--- config.mk ---
export PLATFORM = ihp-sg13g2
export DESIGN_NAME = serial_add_sub
export DESIGN_NICKNAME = d
export VERILOG_FILES = /design/src/rtl/serial_pkg.sv /design/src/rtl/digit_adder.sv /design/src/rtl/serial_add_sub.sv
export SDC_FILE = /design/constraint.sdc
export NUM_CORES = 1
export LEC_CHECK = 0
export BUFFER_PORTS_ARGS = -buffer_cell sg13g2_buf_2
export CORE_MARGIN = 22
export CORE_UTILIZATION = 50
export DETAILED_ROUTE_END_ITERATION = 7
export HOLD_SLACK_MARGIN = 0.03
export PLACE_DENSITY = 0.73
export SLEW_MARGIN = 20
export SYNTH_ARGS = -nofsm -noshare
export SYNTH_HDL_FRONTEND = slang
export SYNTH_SLANG_ARGS = --single-unit
export TNS_END_PERCENT = 1
--- constraint.sdc ---
create_clock -name clk -period 1.5 [get_ports clk]
set_clock_uncertainty 0.2 [all_clocks]
set_input_delay 0.15 -clock clk [delete_from_list [all_inputs] [get_ports clk]]
set_output_delay 0.15 -clock clk [all_outputs]
set_load 0.01 [all_outputs]
--- src/rtl/serial_pkg.sv ---
// Shared types and constants for the digit-serial adder/subtractor.
package serial_pkg;

  typedef enum logic [1:0] {
    IDLE = 2'd0,
    RUN  = 2'd1,
    DONE = 2'd2
  } state_t;

  localparam logic MODE_ADD = 1'b0;
  localparam logic MODE_SUB = 1'b1;

endpackage

--- src/rtl/digit_adder.sv ---
// Combinational DIGIT-bit adder slice with carry-out and the carry into its top bit.
module digit_adder #(
  parameter int DIGIT = 1
) (
  input  logic [DIGIT-1:0] a,
  input  logic [DIGIT-1:0] b,
  input  logic             cin,
  output logic [DIGIT-1:0] sum,
  output logic             cout,
  output logic             c_msb
);

  logic [DIGIT:0] full_sum;

  assign full_sum = {1'b0, a} + {1'b0, b} + {{DIGIT{1'b0}}, cin};
  assign sum      = full_sum[DIGIT-1:0];
  assign cout     = full_sum[DIGIT];
  // Carry into the top bit recovered from that bit's sum and operands.
  assign c_msb    = full_sum[DIGIT-1] ^ a[DIGIT-1] ^ b[DIGIT-1];

endmodule

--- src/rtl/serial_add_sub.sv ---
// Digit-serial adder/subtractor: DIGIT bits per clock, LSB first, one result per N+1 cycles.
module serial_add_sub
  import serial_pkg::*;
#(
  parameter int WIDTH = 16,
  parameter int DIGIT = 1
) (
  input  logic             clk,
  input  logic             rst,
  input  logic             start,
  input  logic             sub,
  input  logic [WIDTH-1:0] data_a,
  input  logic [WIDTH-1:0] data_b,
  output logic             busy,
  output logic             done,
  output logic [WIDTH-1:0] out,
  output logic             cout,
  output logic             ovf
);

  localparam int N  = WIDTH / DIGIT;
  localparam int CW = (N > 1) ? $clog2(N) : 1;
  localparam logic [CW-1:0] LAST = CW'(N - 1);

  if ((WIDTH % DIGIT) != 0 || N < 2) begin : g_param_check
    $error("serial_add_sub: DIGIT must divide WIDTH with at least two steps");
  end

  state_t            state_reg, state_next;
  logic              accept;
  logic [WIDTH-1:0]  a_reg, b_reg, res_reg, out_reg;
  logic              carry_reg, cout_reg, ovf_reg;
  logic [CW-1:0]     count_reg;
  logic [DIGIT-1:0]  dig_sum;
  logic              dig_cout, dig_cmsb;

  digit_adder #(.DIGIT(DIGIT)) u_digit_adder (
    .a     (a_reg[DIGIT-1:0]),
    .b     (b_reg[DIGIT-1:0]),
    .cin   (carry_reg),
    .sum   (dig_sum),
    .cout  (dig_cout),
    .c_msb (dig_cmsb)
  );

  always_comb begin
    state_next = state_reg;
    accept     = 1'b0;
    case (state_reg)
      IDLE: begin
        if (start) begin
          state_next = RUN;
          accept     = 1'b1;
        end
      end
      RUN: begin
        if (count_reg == LAST) state_next = DONE;
      end
      DONE: begin
        // A start in the done cycle chains straight into the next operation.
        if (start) begin
          state_next = RUN;
          accept     = 1'b1;
        end else begin
          state_next = IDLE;
        end
      end
      default: state_next = IDLE;
    endcase
  end

  always_ff @(posedge clk) begin
    if (rst) begin
      state_reg <= IDLE;
      a_reg     <= '0;
      b_reg     <= '0;
      res_reg   <= '0;
      out_reg   <= '0;
      carry_reg <= 1'b0;
      cout_reg  <= 1'b0;
      ovf_reg   <= 1'b0;
      count_reg <= '0;
    end else begin
      state_reg <= state_next;
      if (accept) begin
        // Subtraction as A + ~B + 1: the +1 enters through the initial carry.
        a_reg     <= data_a;
        b_reg     <= (sub == MODE_SUB) ? ~data_b : data_b;
        carry_reg <= (sub == MODE_SUB);
        count_reg <= '0;
        res_reg   <= '0;
      end else if (state_reg == RUN) begin
        a_reg     <= a_reg >> DIGIT;
        b_reg     <= b_reg >> DIGIT;
        carry_reg <= dig_cout;
        count_reg <= count_reg + CW'(1);
        res_reg   <= {dig_sum, res_reg[WIDTH-1:DIGIT]};
        if (count_reg == LAST) begin
          out_reg  <= {dig_sum, res_reg[WIDTH-1:DIGIT]};
          cout_reg <= dig_cout;
          ovf_reg  <= dig_cmsb ^ dig_cout;
        end
      end
    end
  end

  assign busy = (state_reg == RUN);
  assign done = (state_reg == DONE);
  assign out  = out_reg;
  assign cout = cout_reg;
  assign ovf  = ovf_reg;

endmodule
--- ihp-sg13g2_excerpts/config.mk ---
# Excerpt of ihp-sg13g2/config.mk
# A value set with ?= is a default, which the design's own settings replace.
export DONT_USE_CELLS += \
sg13g2_lgcp_1 \
sg13g2_sighold \
sg13g2_slgcp_1 \
sg13g2_dfrbp_2
export IO_PLACER_V ?= Metal2
export IO_PLACER_H ?= Metal3
export MIN_ROUTING_LAYER    ?= Metal2
export MAX_ROUTING_LAYER    ?= Metal5
--- ihp-sg13g2_excerpts/tech.lef ---
# Excerpt of ihp-sg13g2/lef/sg13g2_tech.lef
LAYER Metal2
  TYPE ROUTING ;
  DIRECTION VERTICAL ;
  PITCH 0.48 ;
  WIDTH 0.20 ;
END Metal2
LAYER Metal3
  TYPE ROUTING ;
  DIRECTION HORIZONTAL ;
  PITCH 0.42 ;
  WIDTH 0.20 ;
END Metal3
LAYER Metal4
  TYPE ROUTING ;
  DIRECTION VERTICAL ;
  PITCH 0.48 ;
  WIDTH 0.20 ;
END Metal4
LAYER Metal5
  TYPE ROUTING ;
  DIRECTION HORIZONTAL ;
  PITCH 0.42 ;
  WIDTH 0.20 ;
END Metal5
# Excerpt of ihp-sg13g2/lef/sg13g2_stdcell.lef
SITE CoreSite
  CLASS CORE ;
  SIZE 0.48 BY 3.78 ;
END CoreSite
--- ihp-sg13g2_excerpts/setRC.tcl ---
# Excerpt of ihp-sg13g2/setRC.tcl
# kohm/um and pF/um, for estimates until the routed wires are extracted.
set_layer_rc -layer Metal2 -resistance 2.53519E-03 -capacitance 1.69121E-04
set_layer_rc -layer Metal3 -resistance 1.54329E-03 -capacitance 1.82832E-04
set_layer_rc -layer Metal4 -resistance 6.31424E-04 -capacitance 1.66454E-04
set_layer_rc -layer Metal5 -resistance 6.84051E-04 -capacitance 8.57431E-05
set_wire_rc -signal -resistance 2.07259E-03 -capacitance 1.73072E-04
set_wire_rc -clock -resistance 2.48603E-03 -capacitance 1.44812E-04
--- ihp-sg13g2_excerpts/cells.lib ---
/* Excerpt of the cell library that the flow read, with its values unchanged. Cells: for some kinds
   of gate, the type with the most instances after synthesis (run 1). Some cells of the worst setup
   path after layout (run 1) are included. Delay tables are given for some arcs of that path, cut to
   the rows and columns near its slews and loads. Further tables are examples, with their first few
   index points only. Everything else is left out. */
/* ihp-sg13g2/lib/sg13g2_stdcell_typ_1p20V_25C.lib */
library (sg13g2_stdcell_typ_1p20V_25C) {
  delay_model : table_lookup;
  capacitive_load_unit (1,pf);
  leakage_power_unit : "1pW";
  time_unit : "1ns";
  voltage_unit : "1V";
  input_threshold_pct_fall : 50;
  input_threshold_pct_rise : 50;
  nom_temperature : 25;
  nom_voltage : 1.2;
  output_threshold_pct_fall : 50;
  output_threshold_pct_rise : 50;
  slew_lower_threshold_pct_fall : 20;
  slew_lower_threshold_pct_rise : 20;
  slew_upper_threshold_pct_fall : 80;
  slew_upper_threshold_pct_rise : 80;
  operating_conditions (sg13g2_stdcell_typ_1p20V_25C) {
    process : 1;
    temperature : 25;
    voltage : 1.2;
  }
  power_lut_template (POWER_7x7ds1) {
    variable_1 : input_transition_time;
    variable_2 : total_output_net_capacitance;
  }
  lu_table_template (TIMING_DELAY_7x7ds1) {
    variable_1 : input_net_transition;
    variable_2 : total_output_net_capacitance;
  }
  power_lut_template (passive_POWER_7x1ds1) {
    variable_1 : input_transition_time;
  }
  cell (sg13g2_a21oi_1) {
    area : 9.072;
    cell_leakage_power : 114.477;
    pin (Y) {
      direction : "output";
      function : "!((A1*A2)+B1)";
      max_capacitance : 0.3;
    }
    pin (A1) {
      direction : "input";
      capacitance : 0.00301392;
      rise_capacitance : 0.00298592;
      fall_capacitance : 0.00304192;
    }
    pin (A2) {
      direction : "input";
      capacitance : 0.00304949;
      rise_capacitance : 0.00309582;
      fall_capacitance : 0.00300316;
    }
    pin (B1) {
      direction : "input";
      capacitance : 0.00287829;
      rise_capacitance : 0.0029488;
      fall_capacitance : 0.00280779;
    }
  }
  cell (sg13g2_buf_1) {
    area : 7.2576;
    pin (X) {
      direction : "output";
      function : "A";
      max_capacitance : 0.3;
      timing () {
        related_pin : "A";
        timing_sense : positive_unate;
        timing_type : combinational;
        cell_rise (TIMING_DELAY_7x7ds1) {
          index_1 ("0.0186, 0.0966");
          index_2 ("0.001, 0.0234, 0.039");
          values ( \
            "0.0497009, 0.115315, 0.158891", \
            "0.0829743, 0.149228, 0.192875" \
          );
        }
      }
    }
    pin (A) {
      direction : "input";
      capacitance : 0.00226339;
      rise_capacitance : 0.00229273;
      fall_capacitance : 0.00223405;
    }
  }
  cell (sg13g2_buf_2) {
    area : 9.072;
    pin (X) {
      direction : "output";
      function : "A";
      max_capacitance : 0.6;
      timing () {
        related_pin : "A";
        timing_sense : positive_unate;
        timing_type : combinational;
        cell_rise (TIMING_DELAY_7x7ds1) {
          index_1 ("0.0186, 0.0966, 0.174");
          index_2 ("0.001, 0.0468");
          values ( \
            "0.0560683, 0.126202", \
            "0.0935084, 0.164723", \
            "0.117733, 0.190429" \
          );
        }
      }
    }
    pin (A) {
      direction : "input";
      capacitance : 0.00261926;
      rise_capacitance : 0.002663;
      fall_capacitance : 0.00257552;
    }
  }
  cell (sg13g2_dfrbpq_1) {
    area : 48.9888;
    cell_leakage_power : 510.516;
    pin (Q) {
      direction : "output";
      function : "IQ";
      max_capacitance : 0.3;
      timing () {
        related_pin : "CLK";
        timing_sense : non_unate;
        timing_type : rising_edge;
        cell_fall (TIMING_DELAY_7x7ds1) {
          index_1 ("0.0186, 0.0966");
          index_2 ("0.001, 0.0234, 0.039");
          values ( \
            "0.154285, 0.209118, 0.243731", \
            "0.191894, 0.246853, 0.281603" \
          );
        }
      }
    }
    pin (CLK) {
      direction : "input";
      capacitance : 0.00276968;
      rise_capacitance : 0.00296935;
      fall_capacitance : 0.00253673;
      internal_power () {
        rise_power (passive_POWER_7x1ds1) {
          index_1 ("0.0186, 0.0966");
          values ( \
            "0.0110468, 0.0106605" \
          );
        }
      }
    }
    pin (D) {
      direction : "input";
      capacitance : 0.00141962;
      rise_capacitance : 0.00140953;
      fall_capacitance : 0.00142972;
    }
    pin (RESET_B) {
      direction : "input";
      capacitance : 0.00508666;
      rise_capacitance : 0.00509659;
      fall_capacitance : 0.00507838;
    }
    ff (IQ,IQN) {
      clear : "RESET_B'";
      clocked_on : "CLK";
      next_state : "D";
    }
  }
  cell (sg13g2_inv_4) {
    area : 10.8864;
    pin (Y) {
      direction : "output";
      function : "!(A)";
      max_capacitance : 1.2;
      timing () {
        related_pin : "A";
        timing_sense : negative_unate;
        timing_type : combinational;
        cell_rise (TIMING_DELAY_7x7ds1) {
          index_1 ("0.0186, 0.0966, 0.174");
          index_2 ("0.001, 0.0936");
          values ( \
            "0.01671, 0.0844096", \
            "0.031066, 0.126824", \
            "0.0379709, 0.16034" \
          );
        }
      }
    }
    pin (A) {
      direction : "input";
      capacitance : 0.0112211;
      rise_capacitance : 0.0114223;
      fall_capacitance : 0.0110198;
    }
  }
  cell (sg13g2_nand2_1) {
    area : 7.2576;
    cell_leakage_power : 81.2456;
    pin (Y) {
      direction : "output";
      function : "!(A*B)";
      max_capacitance : 0.3;
      internal_power () {
        related_pin : "B";
        rise_power (POWER_7x7ds1) {
          index_1 ("0.0186, 0.0966");
          index_2 ("0.001, 0.0234, 0.039");
          values ( \
            "0.00191815, 0.00206323, 0.00203896", \
            "0.00176814, 0.00192937, 0.00193448" \
          );
        }
      }
    }
    pin (A) {
      direction : "input";
      capacitance : 0.00288593;
      rise_capacitance : 0.00292764;
      fall_capacitance : 0.00284422;
    }
    pin (B) {
      direction : "input";
      capacitance : 0.00297812;
      rise_capacitance : 0.00309603;
      fall_capacitance : 0.0028602;
    }
  }
  cell (sg13g2_nand2b_2) {
    area : 14.5152;
    pin (Y) {
      direction : "output";
      function : "!(!A_N*B)";
      max_capacitance : 0.6;
      timing () {
        related_pin : "A_N";
        timing_sense : positive_unate;
        timing_type : combinational;
        cell_fall (TIMING_DELAY_7x7ds1) {
          index_1 ("0.0186, 0.0966");
          index_2 ("0.001, 0.0468");
          values ( \
            "0.0842136, 0.188233", \
            "0.122387, 0.226631" \
          );
        }
      }
    }
    pin (A_N) {
      direction : "input";
      capacitance : 0.00219968;
      rise_capacitance : 0.00223209;
      fall_capacitance : 0.00216728;
    }
    pin (B) {
      direction : "input";
      capacitance : 0.00561566;
      rise_capacitance : 0.00570838;
      fall_capacitance : 0.00552294;
    }
  }
  cell (sg13g2_nor2_1) {
    area : 7.2576;
    cell_leakage_power : 82.9235;
    pin (Y) {
      direction : "output";
      function : "!(A+B)";
      max_capacitance : 0.3;
    }
    pin (A) {
      direction : "input";
      capacitance : 0.00304068;
      rise_capacitance : 0.00301218;
      fall_capacitance : 0.00306918;
    }
    pin (B) {
      direction : "input";
      capacitance : 0.00291906;
      rise_capacitance : 0.00299277;
      fall_capacitance : 0.00284534;
    }
  }
}
## Word level (Yosys, flattened, before mapping)

Cells that the tools add are included.

- Flip-flop bits (word level): 73
- Bits in latches: 0
- RAM bits: 0
- Memory bits (read-only): 0
- Input bits: 36
- Output and inout port bits: 20
- Logic and storage cells: 41
- Memories kept: 0

- $add $sub $neg: 3
- $mul: 0
- Div/mod/pow operators: 0
- Order comparisons: 0
- Equal/unequal tests: 5
- Shift-type cells: 0
- Muxes and demuxes: 13
- Bitwise operators: 5
- Reductions and logical operators: 6

Operator list:

| kind | count |
|---|---|
| 16-bit 2-to-1 mux | 5 |
| 16-bit inverter | 1 |
| 2-bit case mux with 3 select lines | 1 |
| 1-bit 2-to-1 mux | 5 |
| 4-bit by 1-bit adder with 4-bit output (second input constant) | 1 |
| 4-bit == test (second input constant) | 1 |
| 2-bit 2-to-1 mux | 2 |
| 2-bit OR reduction | 2 |
| 3-bit AND reduction | 1 |
| 1-bit XOR | 3 |
| 1-bit by 1-bit adder with 2-bit output | 1 |
| 2-bit by 1-bit adder with 2-bit output | 1 |
| 2-bit by 1-bit == test with 1-bit output (second input constant) | 1 |
| 2-bit == test (second input constant) | 1 |
| 2-bit logical NOT | 1 |
| 2-bit by 1-bit inequality test with 1-bit output (second input constant) | 1 |
| 2-bit inequality test (second input constant) | 1 |
| 2-bit AND reduction | 1 |
| 2-bit nonzero test | 1 |
| 1-bit inverter | 1 |

## Depth between registers and ports, before layout

Gate-level depths: netlist (run 1).

- Word-level depth: 5
- Gate-level depth with buffers: 7
- Depth with buffers taken out: 5

## Modules after synthesis

Synthesis (run 1) repeated with hierarchy kept, for this count alone.

- Cells, all modules: 367
- Area, all modules: 6620.2 sq um

Modules (own cells, without submodules):

| module | instances | cells an instance | area an instance (sq um) | seq. area each (sq um) |
|---|---|---|---|---|
| serial_add_sub | 1 | 361 | 6560.3 | 3527.2 |
| digit_adder | 1 | 6 | 59.9 | 0.0 |

## Worst setup path after synthesis (run 1)

OpenSTA, ideal clock, no wires.

- Kind: reg2reg
- From: register count_reg[0]
- To: register out_reg[10] (netlist: out[10])
- Library setup time: 0.131 ns
- Data arrival time: 0.812 ns
- Required time: 1.169 ns
- Path slack: 0.357 ns
- Stages on the path, launching flop included: 7
- Buffers on the path: 2
- Period minus slack after synthesis: 1.143 ns
- Cell sequence: dfrbpq_1 > nand4_1 > or2_2 > buf_4 > buf_8 > nand2_1 > a21oi_2

- Longest elaborated chain between the ends: 2

Ends and longest elaborated chain:

| what | RTL line | source |
|---|---|---|
| start: declaration | serial_add_sub.sv:33 | `logic [CW-1:0] count_reg;` |
| start signal: assignment | serial_add_sub.sv:96 | `count_reg <= count_reg + CW'(1);` |
| 4-bit == test | serial_add_sub.sv:98 | `if (count_reg == LAST) begin` |
| 3-bit AND reduction (no source line) | -- |  |
| end signal: assignment | serial_add_sub.sv:99 | `out_reg <= {dig_sum, res_reg[WIDTH-1:DIGIT]};` |
| end: declaration | serial_add_sub.sv:31 | `logic [WIDTH-1:0] a_reg, b_reg, res_reg, out_reg;` |

Every way passes these cells.
A chain may end at the register's enable or synchronous reset.

## Final worst setup path (run 1)

- From: register state_reg[1]
- To: output port busy

- Longest elaborated chain between the ends: 1

Ends and longest elaborated chain:

| what | RTL line | source |
|---|---|---|
| start: declaration | serial_add_sub.sv:29 | `state_t state_reg, state_next;` |
| start signal: assignment | serial_add_sub.sv:84 | `state_reg <= state_next;` |
| 2-bit by 1-bit == test with 1-bit output | serial_add_sub.sv:107 | `assign busy = (state_reg == RUN);` |
| end: declaration | serial_add_sub.sv:14 | `output logic busy,` |

Every way passes these cells.

## The excerpt's cells in the synthesized netlist (run 1)

Instances and area:

| cell | count | total area (sq um) |
|---|---|---|
| nand2_1 | 74 | 537.1 |
| dfrbpq_1 | 72 | 3527.2 |
| nor2_1 | 55 | 399.2 |
| a21oi_1 | 40 | 362.9 |
| buf_1 | 13 | 94.3 |
| buf_2 | 9 | 81.6 |
| types not in the excerpt (20) | 100 | 1224.1 |
| total | 363 | 6226.4 |

## Cell delays on the worst setup path of the routed design (run 1)

With extracted wires. A load is pins plus wire; the timer also models wire resistance, so a delay can differ from the table's value at that load.

- Kind: reg2out
- Clock arrival at the launching flip-flop: 0.3316 ns

Arc by arc:

| cell | pins | transitions | wire delay to the input (ns) | input slew (ns) | output load (pF) | cell delay (ns) |
|---|---|---|---|---|---|---|
| dfrbpq_1 | CLK -> Q | rise -> fall | 0.0000 | 0.0326 | 0.0063 | 0.1739 |
| nand2b_2 | A_N -> Y | fall -> fall | 0.0001 | 0.0286 | 0.0206 | 0.1333 |
| inv_4 | A -> Y | fall -> rise | 0.0004 | 0.0797 | 0.0382 | 0.0638 |
| buf_1 | A -> X | rise -> rise | 0.0002 | 0.0549 | 0.0101 | 0.0918 |
| buf_2 | A -> X | rise -> rise | 0.0001 | 0.0502 | 0.0406 | 0.1317 |
| buf_2 | A -> X | rise -> rise | 0.0010 | 0.0918 | 0.0123 | 0.1087 |

- Data arrival time: 1.0366 ns
- Required time: 1.1500 ns
- Path slack: 0.1134 ns

==> impl_metrics.csv, run 1 <==
group,metric,value,unit
global_route,grt_pass1_wl,18590,µm
synth,ys_seq_elements,72,
timing,fmax,721.2,MHz
power_and_ir_drop,switching_power,728.0,µW
placement,portBuffers,55,
synth,yosysWarnings,1,
timing,final-max-slew-violation-count,0,
drt,routed-wl-metal3,4641,µm
clock_tree,path_clk_slew,30,ps
power_and_ir_drop,pwr-share-seq,0.617,
floorplanning,start_util,0.5101,
clock_tree,clockRootBuffer,"buf_4",
hold_path,hp-start,"out[1]",
clock_tree,htree_levels,4,
worst_setup_path,cp.required,1150,ps
global_route,overflow,0,
worst_setup_path,crit_type,"reg -> out",
synth,synthCells,363,
timing,layout_setup_ws,113.3,ps
drt,via_per_inst,5.083,
worst_setup_path,endpoint_kind,"output pin",
synth,avgSynthCellArea,17.15,µm²
floorplanning,chipWidth,155.6,µm
power_and_ir_drop,p_comb_frac,0.082,
worst_setup_path,rrSetupSlack,120,ps
power_and_ir_drop,p_int,3697,µW
finish,drive_above_1_share,0.1784,
worst_setup_path,r2r-start,"state_reg[1]",
timing,max_slew_margin,0.8979,
power_and_ir_drop,clkPwrFrac,0.301,
synth,ys_seq_area_frac,0.5665,
worst_setup_path,r2r_end,"res_reg[11]",
placement,gp_congestion,0.5084,
placement,place_ws,89.36,ps
finish,design_area,8381,µm²
clock_tree,cts_buffers,17,
drt,drc,0,
drt,wl_metal2,6257,µm
floorplanning,tapCellCount,0,
power_and_ir_drop,p_leak,0.2863,µW
global_route,grt_max_degree,17,
timing,final-hold-violation-count,0,
drt,routedWlPerCell,19.56,µm
finish,fin_nets,596,
drt,drt_iter0_drc,166,
timing,min_period_over_period,0.9244,
timing,worstMarginPinSlew,256.0,ps
power_and_ir_drop,cellPowerDensity,528.0,nW/µm²
global_route,grt_use_total,0.06727,
clock_tree,cts.sinks,72,
power_and_ir_drop,ir_drop,4.101,mV
floorplanning,io_pins,56,
floorplanning,row_count,29,
drt,num_vias,2877,
hold_path,hold_end,"out[1]",
floorplanning,core_area,12210,µm²
power_and_ir_drop,finalPower,4425,µW
timing,setup_viol,0,
drt,metal4_length,171,µm
floorplanning,die_area,24210,µm²
finish,syn2layout_area_growth,34.59,%
synth,ys_types,26,
placement,placed_area,7243,µm²
placement,dp_hpwl,8225,µm
worst_setup_path,startpoint_type,"register",
power_and_ir_drop,swShare,0.1645,
synth,synth_area,6227,µm²
worst_setup_path,r2r_cells,6,
finish,n_antenna_cell,0,
timing,finalCriticalPeriod,1387,ps
global_route,antenna_found_initial,0,
global_route,first_global_vias,3091,
worst_setup_path,critical_path.max_fanout,8,
hold_path,hold_class,"reg -> reg",
outcome,status,"finished with violations",
clock_tree,cts_buffer_depth,2,
drt,drtPass1Iterations,4,
outcome,violations,"max-fanout violations",
timing,hold_ws,94.50,ps
floorplanning,fp.dieH,155.6,µm
clock_tree,cts_tree,"built",
hold_path,hold_depth,2,
worst_setup_path,cp.arrival,1040,ps
drt,drtAntennaViolNets,0,
drt,routed_wl,11070,µm
clock_tree,clock_latency,330,ps
timing,drv_fanout,1,
timing,finalSetupTns,0,ps
timing,rsz0062_at_grt,"no",
finish,n_fill_cell,611,
flow_run,maxCapViolations,0,
power by group through the flow:
stage	Combinational [µW]	Clock, µW	Sequential (µW)
after floorplan	201	0	2750
after global placement	275	0	2760
after detailed placement	282	0	2760
after CTS	356	1360	2730
after global routing	404	1430	2740
final	363	1330	2730
cells in the mapped netlist (all sizes together):
| cell | instances | area share |
|---|---|---|
| or2 | 1 | 0.0017 |
| dfrbpq | 72 | 0.57 |
| nand3 | 1 | 0.0015 |
| nand3b | 1 | 0.0020 |
| nor2 | 57 | 0.068 |
| xnor2 | 4 | 0.0093 |
| nor2b | 2 | 0.0029 |
| nor3 | 4 | 0.0058 |
| tiehi | 1 | 0.0012 |
| a22oi | 16 | 0.028 |
| a21oi | 50 | 0.082 |
| nor4 | 13 | 0.023 |
| o21ai | 2 | 0.0029 |
| mux2 | 2 | 0.0058 |
| buf | 27 | 0.043 |
| nand2 | 84 | 0.10 |
| inv | 1 | 0.0012 |
| nand2b | 5 | 0.0073 |
| xor2 | 18 | 0.042 |
| nand4 | 2 | 0.0035 |
per-stage QoR:
step                std cells  utilization
global route              566       0.6865
CTS                       566       0.6858
finish                    566       0.6865
detailed placement        498       0.5933
floorplan                 434            -
global placement          498       0.5933
cell families (layout without fill, tap and decap cells):
| kind of cell | count (synthesis) | after routing | synth area share |
|---|---|---|---|
| and+or+nand+nor | 170 | 170 | 0.2188 |
| DFF | 72 | 72 | 0.5665 |
| AOI/OAI and AO/OA | 68 | 68 | 0.1124 |
| buffers and inverters | 28 | 160 | 0.04400 |
| xor gates and xnor gates | 22 | 22 | 0.05129 |
| muxes | 2 | 2 | 0.005828 |
| other | 1 | 72 | 0.001166 |
per-layer routing:
metal | vias to the layer above | GRT usage | share of wire
Metal1 | 1596 | - | -
Metal2 | 1235 | 0.1795 | 0.57
Metal3 | 46 | 0.09956 | 0.42
Metal4 | 0 | 0 | 0.015
Metal5 | - | 0 | 0
area by class of cell:
cell class,instances,area [µm²],share of cell area
clock buffer,17,391.9,0.04676
clock inverter,8,43.55,0.005196
inverter,1,10.89,0.001299
multi-input combinational,262,2424,0.2892
sequential,72,3527,0.4209
tie,72,522.5,0.06235
timing repair buffer,134,1461,0.1743
layout by cell type, fill, tap and decap left out, drive strengths merged:
| cell type | instances |
|---|---|
| buf | 109 |
| nand2 | 84 |
| dfrbpq | 72 |
| tiehi | 72 |
| nor2 | 57 |
| a21oi | 50 |
| dlygate4sd3 | 42 |
| xor2 | 18 |
| a22oi | 16 |
| nor4 | 13 |
| inv | 9 |
| nand2b | 5 |
| nor3 | 4 |
| xnor2 | 4 |
| nor2b | 2 |
| nand4 | 2 |
| mux2 | 2 |
| o21ai | 2 |
| or2 | 1 |
| nand3 | 1 |
| nand3b | 1 |
critical path: stages (launching register included):
cell and delay (ps):
dfrbpq_1 170, nand2b_2 130, inv_4 60, buf_1 90, buf_2 130, buf_2 110
worst max path at each step:
stage | start | to | cells past startpoint
after floorplan | count_reg[0] | out[10] | 6
after global placement | state_reg[0] | res_reg[8] | 6
after detailed placement | state_reg[0] | res_reg[11] | 6
after CTS | state_reg[0] | busy | 5
after global routing | state_reg[0] | busy | 5
final | state_reg[1] | busy | 5
timing repair:
action / in CTS / in global routing
resized for setup: 0 / 2
hold endpoints to repair: 43 / 0
hold buffers: 42 / 0
setup buffers: 1 / 0
setup endpoints to repair: 1 / 1
Note: power is estimated with default switching activity, not from simulation.
==> run 2, diff against run 1 <==
clock period = 1.7 ns   (was 1.5 ns; I/O delays follow)
==> run 2 against run 1 <==
  * The run still ends with max-fanout violations unresolved
  * Setup slack improved by 48 ps
  * Critical path depth is 1 lower
  * Sequential share of layout area grew 0.48 points
  * Die area unchanged
  * Sequential power decreased by 12%
  * Design area shrank 1.1%
  * Register-to-register slack improved by 190 ps
  * Largest cell class unchanged
  * Cell count fell by 1.1%
  * Utilization down 0.77 points
  * Via count shrank 2.3%
  * Flip-flop and latch count did not move
  * Total power decreased by 12%
==> impl_metrics.csv, run 2 (synthesis results as in run 1) <==
group,metric,value,unit
timing,min_period_over_period,0.9050,
clock_tree,cts_setup_buffers,0,
clock_tree,htree_levels,4,
floorplanning,die_area,24210,µm²
worst_setup_path,r2r_end,"res_reg[11]",
floorplanning,chipWidth,155.6,µm
finish,syn2layout_area_growth,33.07,%
worst_setup_path,crit_type,"reg -> out",
drt,routed_wl,10870,µm
clock_tree,clock_latency,330,ps
floorplanning,tapCellCount,0,
global_route,overflow,0,
power_and_ir_drop,p_int,3254,µW
clock_tree,cts-resized-gates,0,
worst_setup_path,critical_path.max_fanout,8,
power_and_ir_drop,switching_power,631.4,µW
worst_setup_path,critPathLaunch,"state_reg[0]",
placement,portBuffers,55,
floorplanning,io_pins,56,
power_and_ir_drop,clkPwrFrac,0.300,
worst_setup_path,cp.arrival,1170,ps
floorplanning,start_util,0.5101,
timing,max_slew_margin,0.9065,
power_and_ir_drop,finalPower,3885,µW
global_route,grt_pass1_wl,17890,µm
hold_path,hp-start,"sub",
clock_tree,clockRootBuffer,"buf_4",
drt,routedWlPerCell,19.40,µm
power_and_ir_drop,pwr-share-seq,0.621,
finish,design_area,8286,µm²
floorplanning,core_area,12210,µm²
flow_run,maxCapViolations,0,
global_route,grt_use_total,0.06494,
worst_setup_path,startpoint_type,"register",
worst_setup_path,cp.required,1330,ps
finish,n_antenna_cell,0,
finish,stdcell_count,560,
drt,drtPass1Iterations,4,
placement,gp_congestion,0.5112,
worst_setup_path,r2r_cells,6,
global_route,grt_max_degree,17,
worst_setup_path,slowest_stage,"dfrbpq_1",
drt,drtAntennaViolNets,0,
clock_tree,path_clk_slew,30,ps
clock_tree,cts_buffers,17,
finish,fin_nets,590,
worst_setup_path,rrSetupSlack,310,ps
hold_path,hold_end,"b_reg[14]",
worst_setup_path,crit_chain,"nand2b_1, inv_2, buf_1, buf_2",
finish,n_fill_cell,582,
timing,worstMarginPinSlew,234.4,ps
power_and_ir_drop,cellPowerDensity,468.9,nW/µm²
outcome,status,"finished with violations",
placement,dp_hpwl,8253,µm
worst_setup_path,crit_buf_inv,3,
clock_tree,cts_buffer_depth,2,
power_and_ir_drop,p_leak,0.2970,µW
power_and_ir_drop,ir_drop,10.91,mV
hold_path,hold_depth,5,
timing,setup_viol,0,
power_and_ir_drop,p_comb_frac,0.079,
outcome,violations,"max-fanout violations",
floorplanning,fp.dieH,155.6,µm
global_route,antenna_found_initial,0,
timing,finalSetupTns,0,ps
drt,drc,0,
finish,final_cell_mix,"nand2_1 (74), dfrbpq_1 (72), tiehi (72)",
timing,final-max-slew-violation-count,0,
placement,placed_cells,497,
drt,drt_iter0_drc,130,
finish,final_common_cell,"nand2_1",
finish,multi_input_area,2419,µm²
clock_tree,cts_tree,"built",
timing,finalCriticalPeriod,1538,ps
drt,via_per_inst,5.018,
worst_setup_path,slowest_delay,210,ps
global_route,first_global_vias,3030,
worst_setup_path,endpoint_kind,"output pin",
clock_tree,cts.sinks,72,
drt,num_vias,2810,
timing,drv_fanout,1,
hold_path,hold_class,"in -> reg",
timing,fmax,650.0,MHz
finish,regArea,3527,µm²
finish,drive_above_1_share,0.1732,
power_and_ir_drop,swShare,0.1625,
timing,rsz0062_at_grt,"no",
timing,final-hold-violation-count,0,
floorplanning,row_count,29,
worst_setup_path,crit_family,"buffers and inverters",
placement,placed_area,7230,µm²
worst_setup_path,r2r-start,"state_reg[0]",
finish,final_util,0.6788,
clock_tree,hold_buffers,38,
run 2: cell count changes in the layout (fill, tap and decap cells not counted):
cell / previous run / this run
dlygate4sd3_1: 42 / 38
buf_2: 59 / 56
buf_1: 33 / 34
inv_2: 0 / 1
inv_4: 1 / 0
nand2b_1: 4 / 5
nand2b_2: 1 / 0
run 2: cell type report:
class | count | area share
inverter | 1 | 0.0008758
sequential | 72 | 0.4257
multi-input combinational | 262 | 0.2919
tie | 72 | 0.06306
clock inverter | 8 | 0.005255
clock buffer | 17 | 0.04730
timing repair buffer | 128 | 0.1660
run 2: how the worst max path moves through the flow:
stage / to / slack [ps] / cells past startpoint
final: busy / 160 / 4
after global routing: busy / 40 / 4
after CTS: busy / 140 / 4
after detailed placement: res_reg[11] / 300 / 6
after global placement: res_reg[11] / 380 / 6
after floorplan: out[10] / 560 / 6
run 2: stage by stage:
step | hold slack, ps | setup WS, ps
after detailed placement | 90.06 | 301.4
after CTS | 56.25 | 136.1
after floorplan | 70.93 | 557.0
after global routing | 90.55 | 41.48
after global placement | 83.67 | 383.4
final | 58.62 | 161.5
run 2: power groups by stage:
stage          Combinational [µW]  Clock, µW  Sequential (µW)
2_1_floorplan                 177          0             2420
3_3_place_gp                  241          0             2430
3_5_place_dp                  246          0             2440
4_1_cts                       304       1190             2410
5_1_grt                       343       1260             2420
6_report                      307       1170             2410
run 2: worst reg2reg max path: cells and delay by family (launching register included):
family | cells | stage delay, ps
simple gates | 2 | 220
flops | 1 | 190
compound gates | 1 | 80
buf+inv | 3 | 550
run 2: layer usage:
| metal | track usage | routed length, µm | vias to the layer above |
|---|---|---|---|
| Metal5 | 0 | 0 | - |
| Metal2 | 0.1687 | 6068 | 1180 |
| Metal3 | 0.09884 | 4486 | 48 |
| Metal4 | 0.0009597 | 312 | 0 |
| Metal1 | - | - | 1582 |
==> run 3, diff against run 2 <==
==> constraint.sdc (replaced) <==
create_clock -name clk -period 1.7 [get_ports clk]
set_clock_uncertainty 0.2 [all_clocks]
set_input_delay 0.34 -clock clk [delete_from_list [all_inputs] [get_ports clk]]
set_output_delay 0.34 -clock clk [all_outputs]
set_load 0.01 [all_outputs]
==> run 3 against run 2 <==
  * Sequential power barely moved
  * Clock power barely moved
  * Critical path depth did not move
  * Highest routed layer unchanged
  * Total power fell by 0.59%
  * Cell count fell by 3.2%
  * Count of clock-buffer cells in the layout did not move
  * Largest cell class unchanged
  * Sequential share of layout area rose by 1.6 points
  * The flow still finishes with violations (max-fanout violations)
  * Global-route usage fell by 0.25 points
==> impl_metrics.csv, run 3 (synthesis results as in run 1) <==
group,metric,value,unit
outcome,status,"finished with violations",
outcome,violations,"max-fanout violations",
worst_setup_path,r2r-start,"count_reg[0]",
drt,routed_wl,10470,µm
worst_setup_path,endpoint_kind,"output pin",
placement,dp_hpwl,7981,µm
worst_setup_path,cp.required,1160,ps
worst_setup_path,cp.arrival,1010,ps
timing,max_slew_margin,0.8970,
power_and_ir_drop,ir_drop,5.117,mV
timing,final-hold-violation-count,0,
placement,gp_congestion,0.5042,
power_and_ir_drop,finalPower,3862,µW
finish,n_antenna_cell,0,
drt,drc,0,
clock_tree,path_clk_slew,30,ps
finish,final_common_cell,"nand2_1",
floorplanning,start_util,0.5101,
clock_tree,clockRootBuffer,"buf_4",
drt,routedWlPerCell,19.31,µm
finish,fin_nets,572,
global_route,antenna_found_initial,0,
hold_path,hold_end,"b_reg[10]",
drt,metal4_length,129,µm
worst_setup_path,startpoint_type,"register",
power_and_ir_drop,cellPowerDensity,484.1,nW/µm²
drt,drtPass1Iterations,4,
clock_tree,cts.sinks,72,
timing,finalSetupTns,0,ps
placement,place_ws,268.2,ps
floorplanning,chipWidth,155.6,µm
clock_tree,cts_buffer_depth,2,
timing,layout_setup_ws,153.0,ps
flow_run,maxCapViolations,0,
clock_tree,cts_buffers,17,
placement,portBuffers,55,
timing,rsz0062_at_grt,"no",
finish,multi_input_area,2424,µm²
finish,final_cell_mix,"nand2_1 (74), dfrbpq_1 (72), tiehi (72)",
drt,routed-wl-metal3,4440,µm
finish,drive_above_1_share,0.1882,
clock_tree,cts_tree,"built",
timing,min_period_over_period,0.9100,
global_route,grt_max_degree,17,
power_and_ir_drop,p_leak,0.3005,µW
timing,drv_fanout,1,
clock_tree,htree_levels,4,
finish,n_fill_cell,645,
hold_path,hp-start,"data_b[10]",
floorplanning,die_area,24210,µm²
drt,drt_iter0_drc,134,
floorplanning,core_area,12210,µm²
floorplanning,fp.dieH,155.6,µm
floorplanning,io_pins,56,
worst_setup_path,r2r_end,"out[11]",
worst_setup_path,rrSetupSlack,370,ps
floorplanning,row_count,29,
global_route,overflow,0,
finish,regArea,3527,µm²
hold_path,hold_depth,4,
global_route,grt_use_total,0.06245,
worst_setup_path,critical_path.max_fanout,7,
finish,syn2layout_area_growth,28.12,%
timing,worstMarginPinSlew,258.3,ps
drt,drtAntennaViolNets,0,
clock_tree,clock_latency,330,ps
drt,via_per_inst,4.976,
hold_path,hold_class,"in -> reg",
clock_tree,cts_setup_buffers,0,
timing,final-max-slew-violation-count,0,
global_route,grt_pass1_wl,17190,µm
global_route,first_global_vias,2912,
worst_setup_path,r2r_cells,5,
drt,wl_metal2,5898,µm
drt,num_vias,2697,
timing,finalCriticalPeriod,1547,ps
timing,fmax,646.4,MHz
floorplanning,tapCellCount,0,
worst_setup_path,crit_type,"reg -> out",
timing,setup_viol,0,
run 3: changes by cell type in the layout (fill, tap and decap cells not counted):
cell           change
nand2b_1           -1
buf_2              +4
dlygate4sd3_1     -21
nand2b_2           +1
buf_1              -1
run 3: layout make-up:
cell class / instances / share of cell area
Clock inverter: 8 / 0.005458
Sequential cell: 72 / 0.4421
Tie cell: 72 / 0.06550
Multi-Input combinational cell: 262 / 0.3038
Clock buffer: 17 / 0.04912
Timing Repair Buffer: 110 / 0.1330
Inverter: 1 / 0.0009097
run 3: per-stage QoR:
stage | instances | utilization | instance area [µm²] | hold WS (ps)
2_1_floorplan | 434 | - | 6742 | 72.49
3_3_place_gp | 500 | 0.5947 | 7259 | 85.24
3_5_place_dp | 500 | 0.5947 | 7259 | 90.83
4_1_cts | 542 | 0.6531 | 7972 | 62.78
5_1_grt | 542 | 0.6535 | 7978 | 52.90
6_report | 542 | 0.6535 | 7978 | 72.45
run 3: report_power, final:
group / internal (µW) / switching [µW] / total (µW)
Combinational: 122 / 153 / 275
Sequential: 2380 / 28.4 / 2410
Clock: 722 / 454 / 1180
Total: 3230 / 636 / 3860
run 3: worst max-delay path, cell delays in order (launching register included):
cell	delay, ps
dfrbpq_1	210
nand2b_2	130
inv_2	90
buf_2	140
buf_2	110
run 3: what timing repair did:
item / CTS / global route
hold endpoints to repair: 18 / 0
hold buffers: 17 / 0
resized for setup: 0 / 1
endpoints found under the setup margin: 0 / 1
run 3: worst max path at each step:
stage	from	endpoint	slack, ps	cells past startpoint
after detailed placement	start	b_reg[9]	270	6
after global placement	start	b_reg[10]	320	6
after CTS	state_reg[0]	busy	30	4
after floorplan	sub	b_reg[6]	500	5
after global routing	state_reg[0]	busy	40	4
final	state_reg[0]	busy	150	4
run 3: per-layer routing:
layer	share of wire	GRT usage	vias to the layer above
Metal1	-	-	1539
Metal2	0.56	0.1597	1128
Metal3	0.42	0.09767	30
Metal4	0.012	0	0
Metal5	0	0	-
